This design was run with a modified .lib file in place of the original IHP SG13G2 PDK's. Gate delays, capacitances and power were changed (see the excerpt below), so these are not the results of the original IHP SG13G2. The PDK's .lef, .gds and wire RC files are unchanged.

**config.mk**
```make
export PLATFORM = ihp-sg13g2
export DESIGN_NAME = vcbn_cled
export DESIGN_NICKNAME = d
export VERILOG_FILES = /design/src/rtl/vcbn_cled.sv
export SDC_FILE = /design/constraint.sdc
export NUM_CORES = 1
export LEC_CHECK = 0
export ABC_CLOCK_PERIOD_IN_PS = 800
export BUFFER_PORTS_ARGS = -buffer_cell sg13g2_buf_4
export CAP_MARGIN = 0
export CORE_AREA = 24 24 87 90
export DETAILED_ROUTE_END_ITERATION = 16
export DIE_AREA = 0 0 111 114
export LIB_FILES = /design/modified/sg13g2_stdcell_typ_1p20V_25C.lib
export PLACE_DENSITY = 0.3
export SLEW_MARGIN = 20
export SYNTH_ARGS = -nofsm -noshare
export SYNTH_HDL_FRONTEND = slang
export SYNTH_SLANG_ARGS = --single-unit
```
**constraint.sdc**
```tcl
create_clock -name clk -period 0.8 [get_ports clk]
set_input_delay 0.16 -clock clk [delete_from_list [all_inputs] [get_ports clk]]
set_output_delay 0.16 -clock clk [all_outputs]
set_load 0.1 [all_outputs]
```
**src/rtl/vcbn_cled.sv**
```systemverilog
// vcbn_cled: modulo up/down counter with load, terminal count and cascade enable.
// Define VCBN_CLED_PRESCALE_EN to step once per PRESCALE ce pulses.
module vcbn_cled #(
  parameter int WIDTH    = 4,
  parameter int MODULUS  = 16,
  parameter int PRESCALE = 4
) (
  input  logic             clk,
  input  logic             clr,
  input  logic             ce,
  input  logic             up,
  input  logic             load,
  input  logic [WIDTH-1:0] d,
  output logic [WIDTH-1:0] Q,
  output logic             TC,
  output logic             CEO
);
  localparam logic [WIDTH-1:0] MAX = WIDTH'(MODULUS - 1);
  logic [WIDTH-1:0] q_q, q_d;
  logic             en;
`ifdef VCBN_CLED_PRESCALE_EN
  localparam int PW = PRESCALE > 1 ? $clog2(PRESCALE) : 1;
  localparam logic [PW-1:0] PMAX = PW'(PRESCALE - 1);
  logic [PW-1:0] p_q, p_d;
  always_comb begin
    en  = ce & (p_q == PMAX);
    p_d = load ? '0 : ce ? (p_q == PMAX ? '0 : p_q + 1'b1) : p_q;
  end
  always_ff @(posedge clk or posedge clr)
    if (clr) p_q <= '0;
    else     p_q <= p_d;
`else
  assign en = ce;
`endif
  // Width-extended compare so the clamp is inert when MODULUS == 2**WIDTH.
  always_comb begin
    q_d = load ? (({1'b0, d} >= (WIDTH+1)'(MODULUS)) ? MAX : d)
        : en   ? (up ? (q_q == MAX ? '0 : q_q + 1'b1) : (q_q == '0 ? MAX : q_q - 1'b1))
        : q_q;
  end
  always_ff @(posedge clk or posedge clr)
    if (clr) q_q <= '0;
    else     q_q <= q_d;
  assign Q   = q_q;
  assign TC  = up ? (q_q == MAX) : (q_q == '0);
  assign CEO = TC & en;
endmodule

```
**ihp-sg13g2_excerpts/config.mk**
```make
# From ihp-sg13g2/config.mk (excerpt)
# The design's config.mk overrides what is set with ?=.
export DONT_USE_CELLS += \
sg13g2_lgcp_1 \
sg13g2_sighold \
sg13g2_slgcp_1 \
sg13g2_dfrbp_2
export CORE_MARGIN ?= 17.5
export PLACE_DENSITY ?= 0.65
export MIN_ROUTING_LAYER    ?= Metal2
export MAX_ROUTING_LAYER    ?= Metal5
```
**ihp-sg13g2_excerpts/tech.lef**
```lef
# From ihp-sg13g2/lef/sg13g2_tech.lef (excerpt)
LAYER Metal2
  TYPE ROUTING ;
  DIRECTION VERTICAL ;
  PITCH 0.48 ;
  WIDTH 0.20 ;
END Metal2
LAYER Metal3
  TYPE ROUTING ;
  DIRECTION HORIZONTAL ;
  PITCH 0.42 ;
  WIDTH 0.20 ;
END Metal3
LAYER Metal4
  TYPE ROUTING ;
  DIRECTION VERTICAL ;
  PITCH 0.48 ;
  WIDTH 0.20 ;
END Metal4
LAYER Metal5
  TYPE ROUTING ;
  DIRECTION HORIZONTAL ;
  PITCH 0.42 ;
  WIDTH 0.20 ;
END Metal5
# From ihp-sg13g2/lef/sg13g2_stdcell.lef (excerpt)
SITE CoreSite
  CLASS CORE ;
  SIZE 0.48 BY 3.78 ;
END CoreSite
```
**ihp-sg13g2_excerpts/setRC.tcl**
```tcl
# From ihp-sg13g2/setRC.tcl (excerpt)
# Resistance in kohm and capacitance in pF, per um of wire. Final timing uses extracted values instead.
set_layer_rc -layer Metal2 -resistance 2.53519E-03 -capacitance 1.69121E-04
set_layer_rc -layer Metal3 -resistance 1.54329E-03 -capacitance 1.82832E-04
set_layer_rc -layer Metal4 -resistance 6.31424E-04 -capacitance 1.66454E-04
set_layer_rc -layer Metal5 -resistance 6.84051E-04 -capacitance 8.57431E-05
set_wire_rc -signal -resistance 2.07259E-03 -capacitance 1.73072E-04
set_wire_rc -clock -resistance 2.48603E-03 -capacitance 1.44812E-04
```
**ihp-sg13g2_excerpts/modified/cells.lib**
```liberty
/* Modified .lib (not the original IHP SG13G2 values) */
/* Excerpt of the modified library that the flow read. Cells: for some kinds of gate, the type with
   the most total area after synthesis. Some cells of the worst setup path after layout are
   included. Some of that path's arcs have their delay table, with only the index points near the
   path's slews and loads. The other tables are samples, cut to their first index points. Everything
   else is left out. */
/* /design/modified/sg13g2_stdcell_typ_1p20V_25C.lib (modified) */
library (sg13g2_stdcell_typ_1p20V_25C) {
  delay_model : table_lookup;
  capacitive_load_unit (1,pf);
  leakage_power_unit : "1pW";
  time_unit : "1ns";
  voltage_unit : "1V";
  input_threshold_pct_fall : 50;
  input_threshold_pct_rise : 50;
  nom_voltage : 1.2;
  output_threshold_pct_fall : 50;
  output_threshold_pct_rise : 50;
  slew_lower_threshold_pct_fall : 20;
  slew_lower_threshold_pct_rise : 20;
  slew_upper_threshold_pct_fall : 80;
  slew_upper_threshold_pct_rise : 80;
  power_lut_template (POWER_7x7ds1) {
    variable_1 : input_transition_time;
    variable_2 : total_output_net_capacitance;
  }
  lu_table_template (TIMING_DELAY_7x7ds1) {
    variable_1 : input_net_transition;
    variable_2 : total_output_net_capacitance;
  }
  power_lut_template (passive_POWER_7x1ds1) {
    variable_1 : input_transition_time;
  }
  cell (sg13g2_and2_2) {
    area : 10.8864;
    pin (X) {
      direction : "output";
      function : "(A*B)";
      timing () {
        related_pin : "A";
        timing_sense : positive_unate;
        timing_type : combinational;
        cell_rise (TIMING_DELAY_7x7ds1) {
          index_1 ("0.0186, 0.0966");
          index_2 ("0.001, 0.0468");
          values ( \
            "0.0574565, 0.111935", \
            "0.0829094, 0.137977" \
          );
        }
      }
    }
    pin (A) {
      direction : "input";
      capacitance : 0.00225939;
    }
    pin (B) {
      direction : "input";
      capacitance : 0.00227237;
    }
  }
  cell (sg13g2_and4_1) {
    area : 14.5152;
    cell_leakage_power : 162.543;
    pin (X) {
      direction : "output";
      function : "(A*B*C*D)";
    }
    pin (A) {
      direction : "input";
      capacitance : 0.0021091;
    }
    pin (B) {
      direction : "input";
      capacitance : 0.00222125;
    }
    pin (C) {
      direction : "input";
      capacitance : 0.00221716;
    }
    pin (D) {
      direction : "input";
      capacitance : 0.00222424;
    }
  }
  cell (sg13g2_buf_16) {
    area : 45.36;
    pin (X) {
      direction : "output";
      function : "A";
      timing () {
        related_pin : "A";
        timing_sense : positive_unate;
        timing_type : combinational;
        cell_rise (TIMING_DELAY_7x7ds1) {
          index_1 ("0.0186, 0.0966, 0.174");
          index_2 ("0.001, 0.3744");
          values ( \
            "0.0391787, 0.0909594", \
            "0.065527, 0.118143", \
            "0.0826182, 0.136646" \
          );
        }
      }
    }
    pin (A) {
      direction : "input";
      capacitance : 0.0185844;
    }
  }
  cell (sg13g2_dfrbpq_1) {
    area : 48.9888;
    cell_leakage_power : 408.413;
    pin (Q) {
      direction : "output";
      function : "IQ";
    }
    pin (CLK) {
      direction : "input";
      capacitance : 0.00271429;
      internal_power () {
        rise_power (passive_POWER_7x1ds1) {
          index_1 ("0.0186, 0.0966, 0.174");
          values ( \
            "0.00806416, 0.00778216, 0.00780144" \
          );
        }
      }
    }
    pin (D) {
      direction : "input";
      capacitance : 0.00139123;
    }
    pin (RESET_B) {
      direction : "input";
      capacitance : 0.00498493;
    }
    ff (IQ,IQN) {
      clear : "RESET_B'";
      clocked_on : "CLK";
      next_state : "D";
    }
  }
  cell (sg13g2_dfrbpq_2) {
    area : 50.8032;
    pin (Q) {
      direction : "output";
      function : "IQ";
      timing () {
        related_pin : "CLK";
        timing_sense : non_unate;
        timing_type : rising_edge;
        cell_rise (TIMING_DELAY_7x7ds1) {
          index_1 ("0.0186, 0.0966, 0.174");
          index_2 ("0.001, 0.0468");
          values ( \
            "0.152406, 0.217713", \
            "0.186575, 0.251874", \
            "0.209951, 0.275235" \
          );
        }
      }
    }
    pin (CLK) {
      direction : "input";
      capacitance : 0.00272348;
    }
    pin (D) {
      direction : "input";
      capacitance : 0.00139481;
    }
    pin (RESET_B) {
      direction : "input";
      capacitance : 0.00502811;
    }
    ff (IQ,IQN) {
      clear : "RESET_B'";
      clocked_on : "CLK";
      next_state : "D";
    }
  }
  cell (sg13g2_inv_1) {
    area : 5.4432;
    cell_leakage_power : 71.8236;
    pin (Y) {
      direction : "output";
      function : "!(A)";
      timing () {
        related_pin : "A";
        timing_sense : negative_unate;
        timing_type : combinational;
        cell_rise (TIMING_DELAY_7x7ds1) {
          index_1 ("0.0186, 0.0966, 0.174");
          index_2 ("0.001, 0.0234");
          values ( \
            "0.0125445, 0.0517871", \
            "0.0242984, 0.0777012", \
            "0.0301702, 0.0982283" \
          );
        }
      }
    }
    pin (A) {
      direction : "input";
      capacitance : 0.00209324;
    }
  }
  cell (sg13g2_mux2_2) {
    area : 19.9584;
    cell_leakage_power : 398.987;
    pin (X) {
      direction : "output";
      function : "(!S*A0)+(S*A1)";
      timing () {
        related_pin : "A1";
        timing_sense : positive_unate;
        timing_type : combinational;
        cell_rise (TIMING_DELAY_7x7ds1) {
          index_1 ("0.0186, 0.0966");
          index_2 ("0.001, 0.0468");
          values ( \
            "0.0826509, 0.164189", \
            "0.118113, 0.200985" \
          );
        }
      }
    }
    pin (A0) {
      direction : "input";
      capacitance : 0.00202362;
    }
    pin (A1) {
      direction : "input";
      capacitance : 0.00209895;
    }
    pin (S) {
      direction : "input";
      capacitance : 0.00368079;
    }
  }
  cell (sg13g2_nand2_1) {
    area : 7.2576;
    cell_leakage_power : 113.744;
    pin (Y) {
      direction : "output";
      function : "!(A*B)";
      timing () {
        related_pin : "A";
        timing_sense : negative_unate;
        timing_type : combinational;
        cell_rise (TIMING_DELAY_7x7ds1) {
          index_1 ("0.0186, 0.0966, 0.174");
          index_2 ("0.001, 0.0234");
          values ( \
            "0.0181744, 0.0694882", \
            "0.0349645, 0.10361", \
            "0.0433434, 0.130646" \
          );
        }
      }
    }
    pin (A) {
      direction : "input";
      capacitance : 0.0031168;
    }
    pin (B) {
      direction : "input";
      capacitance : 0.00321637;
    }
  }
  cell (sg13g2_nor4_2) {
    area : 21.7728;
    cell_leakage_power : 225.475;
    pin (Y) {
      direction : "output";
      function : "!(A+B+C+D)";
      timing () {
        related_pin : "A";
        timing_sense : negative_unate;
        timing_type : combinational;
        cell_rise (TIMING_DELAY_7x7ds1) {
          index_1 ("0.0186, 0.0966");
          index_2 ("0.001, 0.0468");
          values ( \
            "0.084515, 0.293447", \
            "0.103862, 0.313211" \
          );
        }
      }
    }
    pin (A) {
      direction : "input";
      capacitance : 0.00437675;
    }
    pin (B) {
      direction : "input";
      capacitance : 0.00434504;
    }
    pin (C) {
      direction : "input";
      capacitance : 0.00431077;
    }
    pin (D) {
      direction : "input";
      capacitance : 0.00420582;
    }
  }
  cell (sg13g2_o21ai_1) {
    area : 9.072;
    cell_leakage_power : 212.755;
    pin (Y) {
      direction : "output";
      function : "!((A1+A2)*B1)";
      timing () {
        related_pin : "A1";
        timing_sense : negative_unate;
        timing_type : combinational;
        cell_rise (TIMING_DELAY_7x7ds1) {
          index_1 ("0.0186, 0.0966");
          index_2 ("0.001, 0.0234, 0.039");
          values ( \
            "0.0554784, 0.18561, 0.274717", \
            "0.0791391, 0.212507, 0.301848" \
          );
        }
      }
      internal_power () {
        related_pin : "B1";
        rise_power (POWER_7x7ds1) {
          index_1 ("0.0186, 0.0966");
          index_2 ("0.001, 0.0234, 0.039");
          values ( \
            "0.000966638, 0.00125977, 0.00125542", \
            "0.000879099, 0.00112505, 0.00114729" \
          );
        }
      }
    }
    pin (A1) {
      direction : "input";
      capacitance : 0.00249495;
    }
    pin (A2) {
      direction : "input";
      capacitance : 0.00247204;
    }
    pin (B1) {
      direction : "input";
      capacitance : 0.00237513;
    }
  }
  cell (sg13g2_xnor2_1) {
    area : 14.5152;
    cell_leakage_power : 200.61;
    pin (Y) {
      direction : "output";
      function : "!(A^B)";
      timing () {
        related_pin : "A";
        timing_sense : non_unate;
        timing_type : combinational;
        cell_rise (TIMING_DELAY_7x7ds1) {
          index_1 ("0.0186, 0.0966, 0.174");
          index_2 ("0.001, 0.0234");
          values ( \
            "0.0386212, 0.132355", \
            "0.0581758, 0.155194", \
            "0.0703235, 0.174921" \
          );
        }
      }
      internal_power () {
        related_pin : "B";
        rise_power (POWER_7x7ds1) {
          index_1 ("0.0186, 0.0966, 0.174");
          index_2 ("0.001, 0.0234, 0.039");
          values ( \
            "0.00445461, 0.0044361, 0.00433503", \
            "0.00426578, 0.00435407, 0.00433261", \
            "0.00426891, 0.00436187, 0.00433108" \
          );
        }
      }
    }
    pin (A) {
      direction : "input";
      capacitance : 0.00567801;
    }
    pin (B) {
      direction : "input";
      capacitance : 0.00513919;
    }
  }
}
```
Results with the modified .lib:
# --- Cells and area after synthesis, for the excerpt's cell types ---
synth_cell_usage:
  columns: ["cell", "n", "area_um2"]
  rows:
  - ["dfrbpq_1", 4, 196.0]
  - ["o21ai_1", 5, 45.4]
  - ["xnor2_1", 3, 43.5]
  - ["nand2_1", 4, 29.0]
  - ["nor4_2", 1, 21.8]
  - ["mux2_2", 1, 20.0]
  - ["and4_1", 1, 14.5]
  - ["inv_1", 1, 5.4]
  - ["types not in the excerpt (5)", 6, 78.0]
  - ["all cells", 26, 453.6]

# --- Cell delays on the worst setup path of the routed design ---
# Loads are pin plus wire capacitance. Wire resistance can move a delay away from a plain table lookup.
layout_path_start:
  kind: "reg2out"
  launch_clock_arrival_ns: 0.0897
layout_arcs:
  columns: ["cell", "arc", "edge_in_out", "wire_delay_in_ns", "input_slew_ns", "output_load_pF", "arc_delay_ns"]
  rows:
  - ["dfrbpq_2", "CLK to Q", "rise to rise", 0.0000, 0.0184, 0.0290, 0.1920]
  - ["and4_1", "D to X", "rise to rise", 0.0002, 0.0636, 0.0068, 0.1241]
  - ["mux2_2", "A1 to X", "rise to rise", 0.0000, 0.0362, 0.0079, 0.1030]
  - ["and2_2", "A to X", "rise to rise", 0.0001, 0.0372, 0.0203, 0.0864]
  - ["buf_16", "A to X", "rise to rise", 0.0003, 0.0402, 0.1030, 0.0598]
layout_capture:
  arrival_time_ns: 0.6574
  required_time_ns: 0.6400
  slack_ns: -0.0174

Results with the modified .lib:
==> metrics.txt <==
# TYPE chip_impl_metric gauge
chip_impl_metric{name="synth_cells",unit=""} 26
chip_impl_metric{name="dpl.hpwl",unit="um"} 1010
chip_impl_metric{name="tap_cell_instance_count",unit=""} 0
chip_impl_metric{name="place_area",unit="sq um"} 673
chip_impl_info{name="min-delay-path-class",value="input pin to flip-flop"} 1
chip_impl_metric{name="clock_sink_count",unit=""} 4
chip_impl_metric{name="synth_area",unit="sq um"} 454
chip_impl_metric{name="avgSynthCellArea",unit="sq um"} 17.4
chip_impl_metric{name="critPathRequiredTime",unit="ns"} 0.64
chip_impl_metric{name="cts_hold_buf",unit=""} 0
chip_impl_metric{name="ant_nets",unit=""} 0
chip_impl_metric{name="h_tree_levels",unit=""} 1
chip_impl_metric{name="groute.usage.overall",unit="%"} 1.36
chip_impl_metric{name="io_buffer_count",unit=""} 14
chip_impl_metric{name="power.density",unit="nW/um^2"} 835
chip_impl_metric{name="grt_first_pass_wirelength",unit="um"} 1620
chip_impl_metric{name="die-height",unit="um"} 114
chip_impl_metric{name="drc",unit=""} 0
chip_impl_info{name="setup.worst_path.start_class",value="flip-flop"} 1
chip_impl_metric{name="largest_reg_flops",unit=""} 4
chip_impl_metric{name="synthToLayoutAreaGrowth",unit="%"} 66.4
chip_impl_metric{name="floorplan.core_area",unit="sq um"} 3800
chip_impl_metric{name="post_route_cells_drive_above_1_share",unit="%"} 52.2
chip_impl_info{name="status",value="finished, violations left"} 1
chip_impl_info{name="crit_type",value="flip-flop to primary output"} 1
chip_impl_metric{name="overall_power",unit="mW"} 0.630
chip_impl_metric{name="finalWirelength",unit="um"} 1210
chip_impl_metric{name="synth_seq_cells",unit=""} 4
chip_impl_metric{name="numCtsBuffers",unit=""} 3
chip_impl_metric{name="comb_power_share",unit="%"} 41.5
chip_impl_metric{name="synth.lib_cells_used.distinct",unit=""} 13
chip_impl_metric{name="critical_path_peak_fanout",unit=""} 6
chip_impl_metric{name="grt_pass1_vias",unit=""} 232
chip_impl_metric{name="final_max_slew_viol_count",unit=""} 0
chip_impl_metric{name="worst_clock_skew",unit="ns"} 0.000454
chip_impl_metric{name="internal-power",unit="mW"} 0.398
chip_impl_metric{name="synth-warning-count",unit=""} 1
chip_impl_metric{name="yosysSeqAreaShare",unit="%"} 43.2
chip_impl_metric{name="arrival",unit="ns"} 0.66
chip_impl_metric{name="final_area",unit="sq um"} 755
chip_impl_metric{name="max_cap_check_violation_count",unit=""} 0
chip_impl_metric{name="finalHoldViolations",unit=""} 0
chip_impl_metric{name="setup_viol_count_final",unit=""} 2
chip_impl_metric{name="nets",unit=""} 57
chip_impl_metric{name="place.gp.congestion",unit=""} 0.515
chip_impl_metric{name="clk_latency",unit="ns"} 0.09
chip_impl_metric{name="grt_overflow",unit=""} 0
chip_impl_metric{name="final_critical_path_setup_slack",unit="ns"} -0.0174
chip_impl_metric{name="pins_over_their_fanout_limit",unit=""} 0
chip_impl_info{name="tritoncts",value="built"} 1
chip_impl_metric{name="ir_drop",unit="V"} 0.00487
chip_impl_info{name="grt_setup_unrepaired",value="yes"} 1
chip_impl_metric{name="max_clock_freq",unit="GHz"} 1.22
chip_impl_metric{name="die-area",unit="sq um"} 12700
chip_impl_metric{name="worst_pin_slew",unit="ns"} 0.0902
chip_impl_metric{name="mappedNetlistNets",unit=""} 35
chip_impl_metric{name="final.period_utilization",unit="%"} 102
chip_impl_metric{name="routed_via_density",unit=""} 5.22
chip_impl_metric{name="drt_pass1_iterations",unit=""} 2
chip_impl_metric{name="timing.slew.headroom",unit="%"} 96.4
chip_impl_metric{name="sequentialPowerShare",unit="%"} 39.4
chip_impl_metric{name="antenna_cells",unit=""} 0
chip_impl_metric{name="start_util",unit="%"} 11.9
chip_impl_metric{name="die-width",unit="um"} 111
chip_impl_metric{name="setup_tns",unit="ns"} -0.0217
chip_impl_metric{name="net_switching_power_figure",unit="mW"} 0.232
chip_impl_metric{name="power_frac_clock",unit="%"} 19.2
chip_impl_metric{name="clk_path_buf_depth",unit=""} 2
chip_impl_metric{name="static-leakage-power",unit="nW"} 204
chip_impl_metric{name="grt_start_max_net_pins",unit=""} 8
chip_impl_metric{name="placement_rows",unit=""} 16
chip_impl_info{name="timing.critical_path.to_type",value="primary output"} 1
chip_impl_metric{name="clkTransAtPathRegs",unit="ns"} 0.02
chip_impl_info{name="clock-root-buffer",value="buf_2"} 1
chip_impl_metric{name="wl_per_cell",unit="um"} 26.3
chip_impl_info{name="failed_checks",value="negative setup slack"} 1
chip_impl_metric{name="initial_antenna_violation_count",unit=""} 0
chip_impl_metric{name="fin_crit",unit="ns"} 0.817
chip_impl_metric{name="detailroute.via_count",unit=""} 240
chip_impl_metric{name="whs",unit="ns"} 0.191
chip_impl_metric{name="initialDrtViolationCount",unit=""} 6
chip_impl_metric{name="io-pin-count",unit=""} 15
chip_impl_metric{name="power_switching_share",unit="%"} 36.8
[timing repair]
item                                   in CTS  in global routing
setup buffers                               0                  2
pin swaps                                   1                  2
resized for setup                           1                  2
setup endpoints to repair                   2                  2
endpoints found under the hold margin       0                  0
[worst max-delay path, stage by stage, from the launching register on]
cell	delay, ns
dfrbpq_2	0.19
and4_1	0.12
mux2_2	0.10
and2_2	0.09
buf_16	0.06
[stage by stage]
| step | setup WS (ns) | util (%) | cells |
|---|---|---|---|
| after floorplan | -0.277 | - | 26 |
| after global placement | 0.0219 | 17.7 | 41 |
| after detailed placement | 0.0163 | 17.7 | 41 |
| after CTS | -0.0255 | 18.7 | 44 |
| after global routing | -0.0721 | 19.8 | 46 |
| final | -0.0174 | 19.8 | 46 |
[final timing paths]
check,start,end,slack [ns],depth (start not counted)
max,Q[1]$_DFFE_PP0P_,CEO,-0.02,4
min,d[2],Q[2]$_DFFE_PP0P_,0.19,3
max reg2reg,Q[1]$_DFFE_PP0P_,Q[3]$_DFFE_PP0P_,0.14,4
min reg2reg,Q[2]$_DFFE_PP0P_,Q[2]$_DFFE_PP0P_,0.31,2
max in group asynchronous,clr,Q[2]$_DFFE_PP0P_,0.52,2
min in group asynchronous,clr,Q[0]$_DFFE_PP0P_,0.26,2
[kinds of logic (layout without fill, tap and decap cells)]
kind of cell / after synthesis / in the layout / share of synthesized area [%]
XOR/XNOR: 5 / 5 / 16.0
multiplexers: 2 / 2 / 8.40
flip-flops: 4 / 4 / 43.2
AND/OR/NAND/NOR: 9 / 9 / 21.2
AO/OA/AOI/OAI: 5 / 5 / 10.0
buffers and inverters: 1 / 21 / 1.20
[synth_stat cells, drive strengths merged]
| library cell | n | share of area, % |
|---|---|---|
| o21ai | 5 | 10 |
| mux2 | 2 | 8.4 |
| xor2 | 2 | 6.4 |
| and2 | 1 | 2.0 |
| inv | 1 | 1.2 |
| nor4 | 1 | 4.8 |
| nand2 | 4 | 6.4 |
| nor3 | 1 | 2.0 |
| dfrbpq | 4 | 43 |
| and3 | 1 | 2.8 |
| and4 | 1 | 3.2 |
| xnor2 | 3 | 9.6 |
[layer usage]
metal	wire length (um)	up-vias	global-route usage (%)	share of wire [%]
Metal5	0	-	0	0
Metal4	0	0	0	0
Metal2	470	106	2.82	39
Metal3	737	0	2.61	61
Metal1	-	134	-	-
[power groups by stage]
stage / Clock (mW) / Sequential (mW) / Combinational, mW
final: 0.121 / 0.248 / 0.262
after global routing: 0.135 / 0.251 / 0.279
after CTS: 0.124 / 0.249 / 0.253
after detailed placement: 0 / 0.249 / 0.250
after global placement: 0 / 0.251 / 0.251
after floorplan: 0 / 0.346 / 0.0615
[layout make-up]
| class | instances | area, sq um |
|---|---|---|
| clock buffer | 3 | 27.2 |
| fill | 278 | 3050 |
| inverter | 1 | 5.44 |
| multi-input combinational | 21 | 254 |
| sequential | 4 | 203 |
| timing repair buffer | 17 | 265 |
[cells in the final DEF (no fill, tap or decap)]
master,n
buf_4,12
o21ai_1,5
dfrbpq_2,4
nand2_1,4
xnor2_1,3
buf_2,3
buf_1,3
xor2_1,2
and4_1,1
nor4_2,1
mux2_1,1
and3_1,1
nor3_1,1
mux2_2,1
and2_2,1
inv_1,1
buf_8,1
buf_16,1
Note: power is estimated with default switching activity, not from simulation.
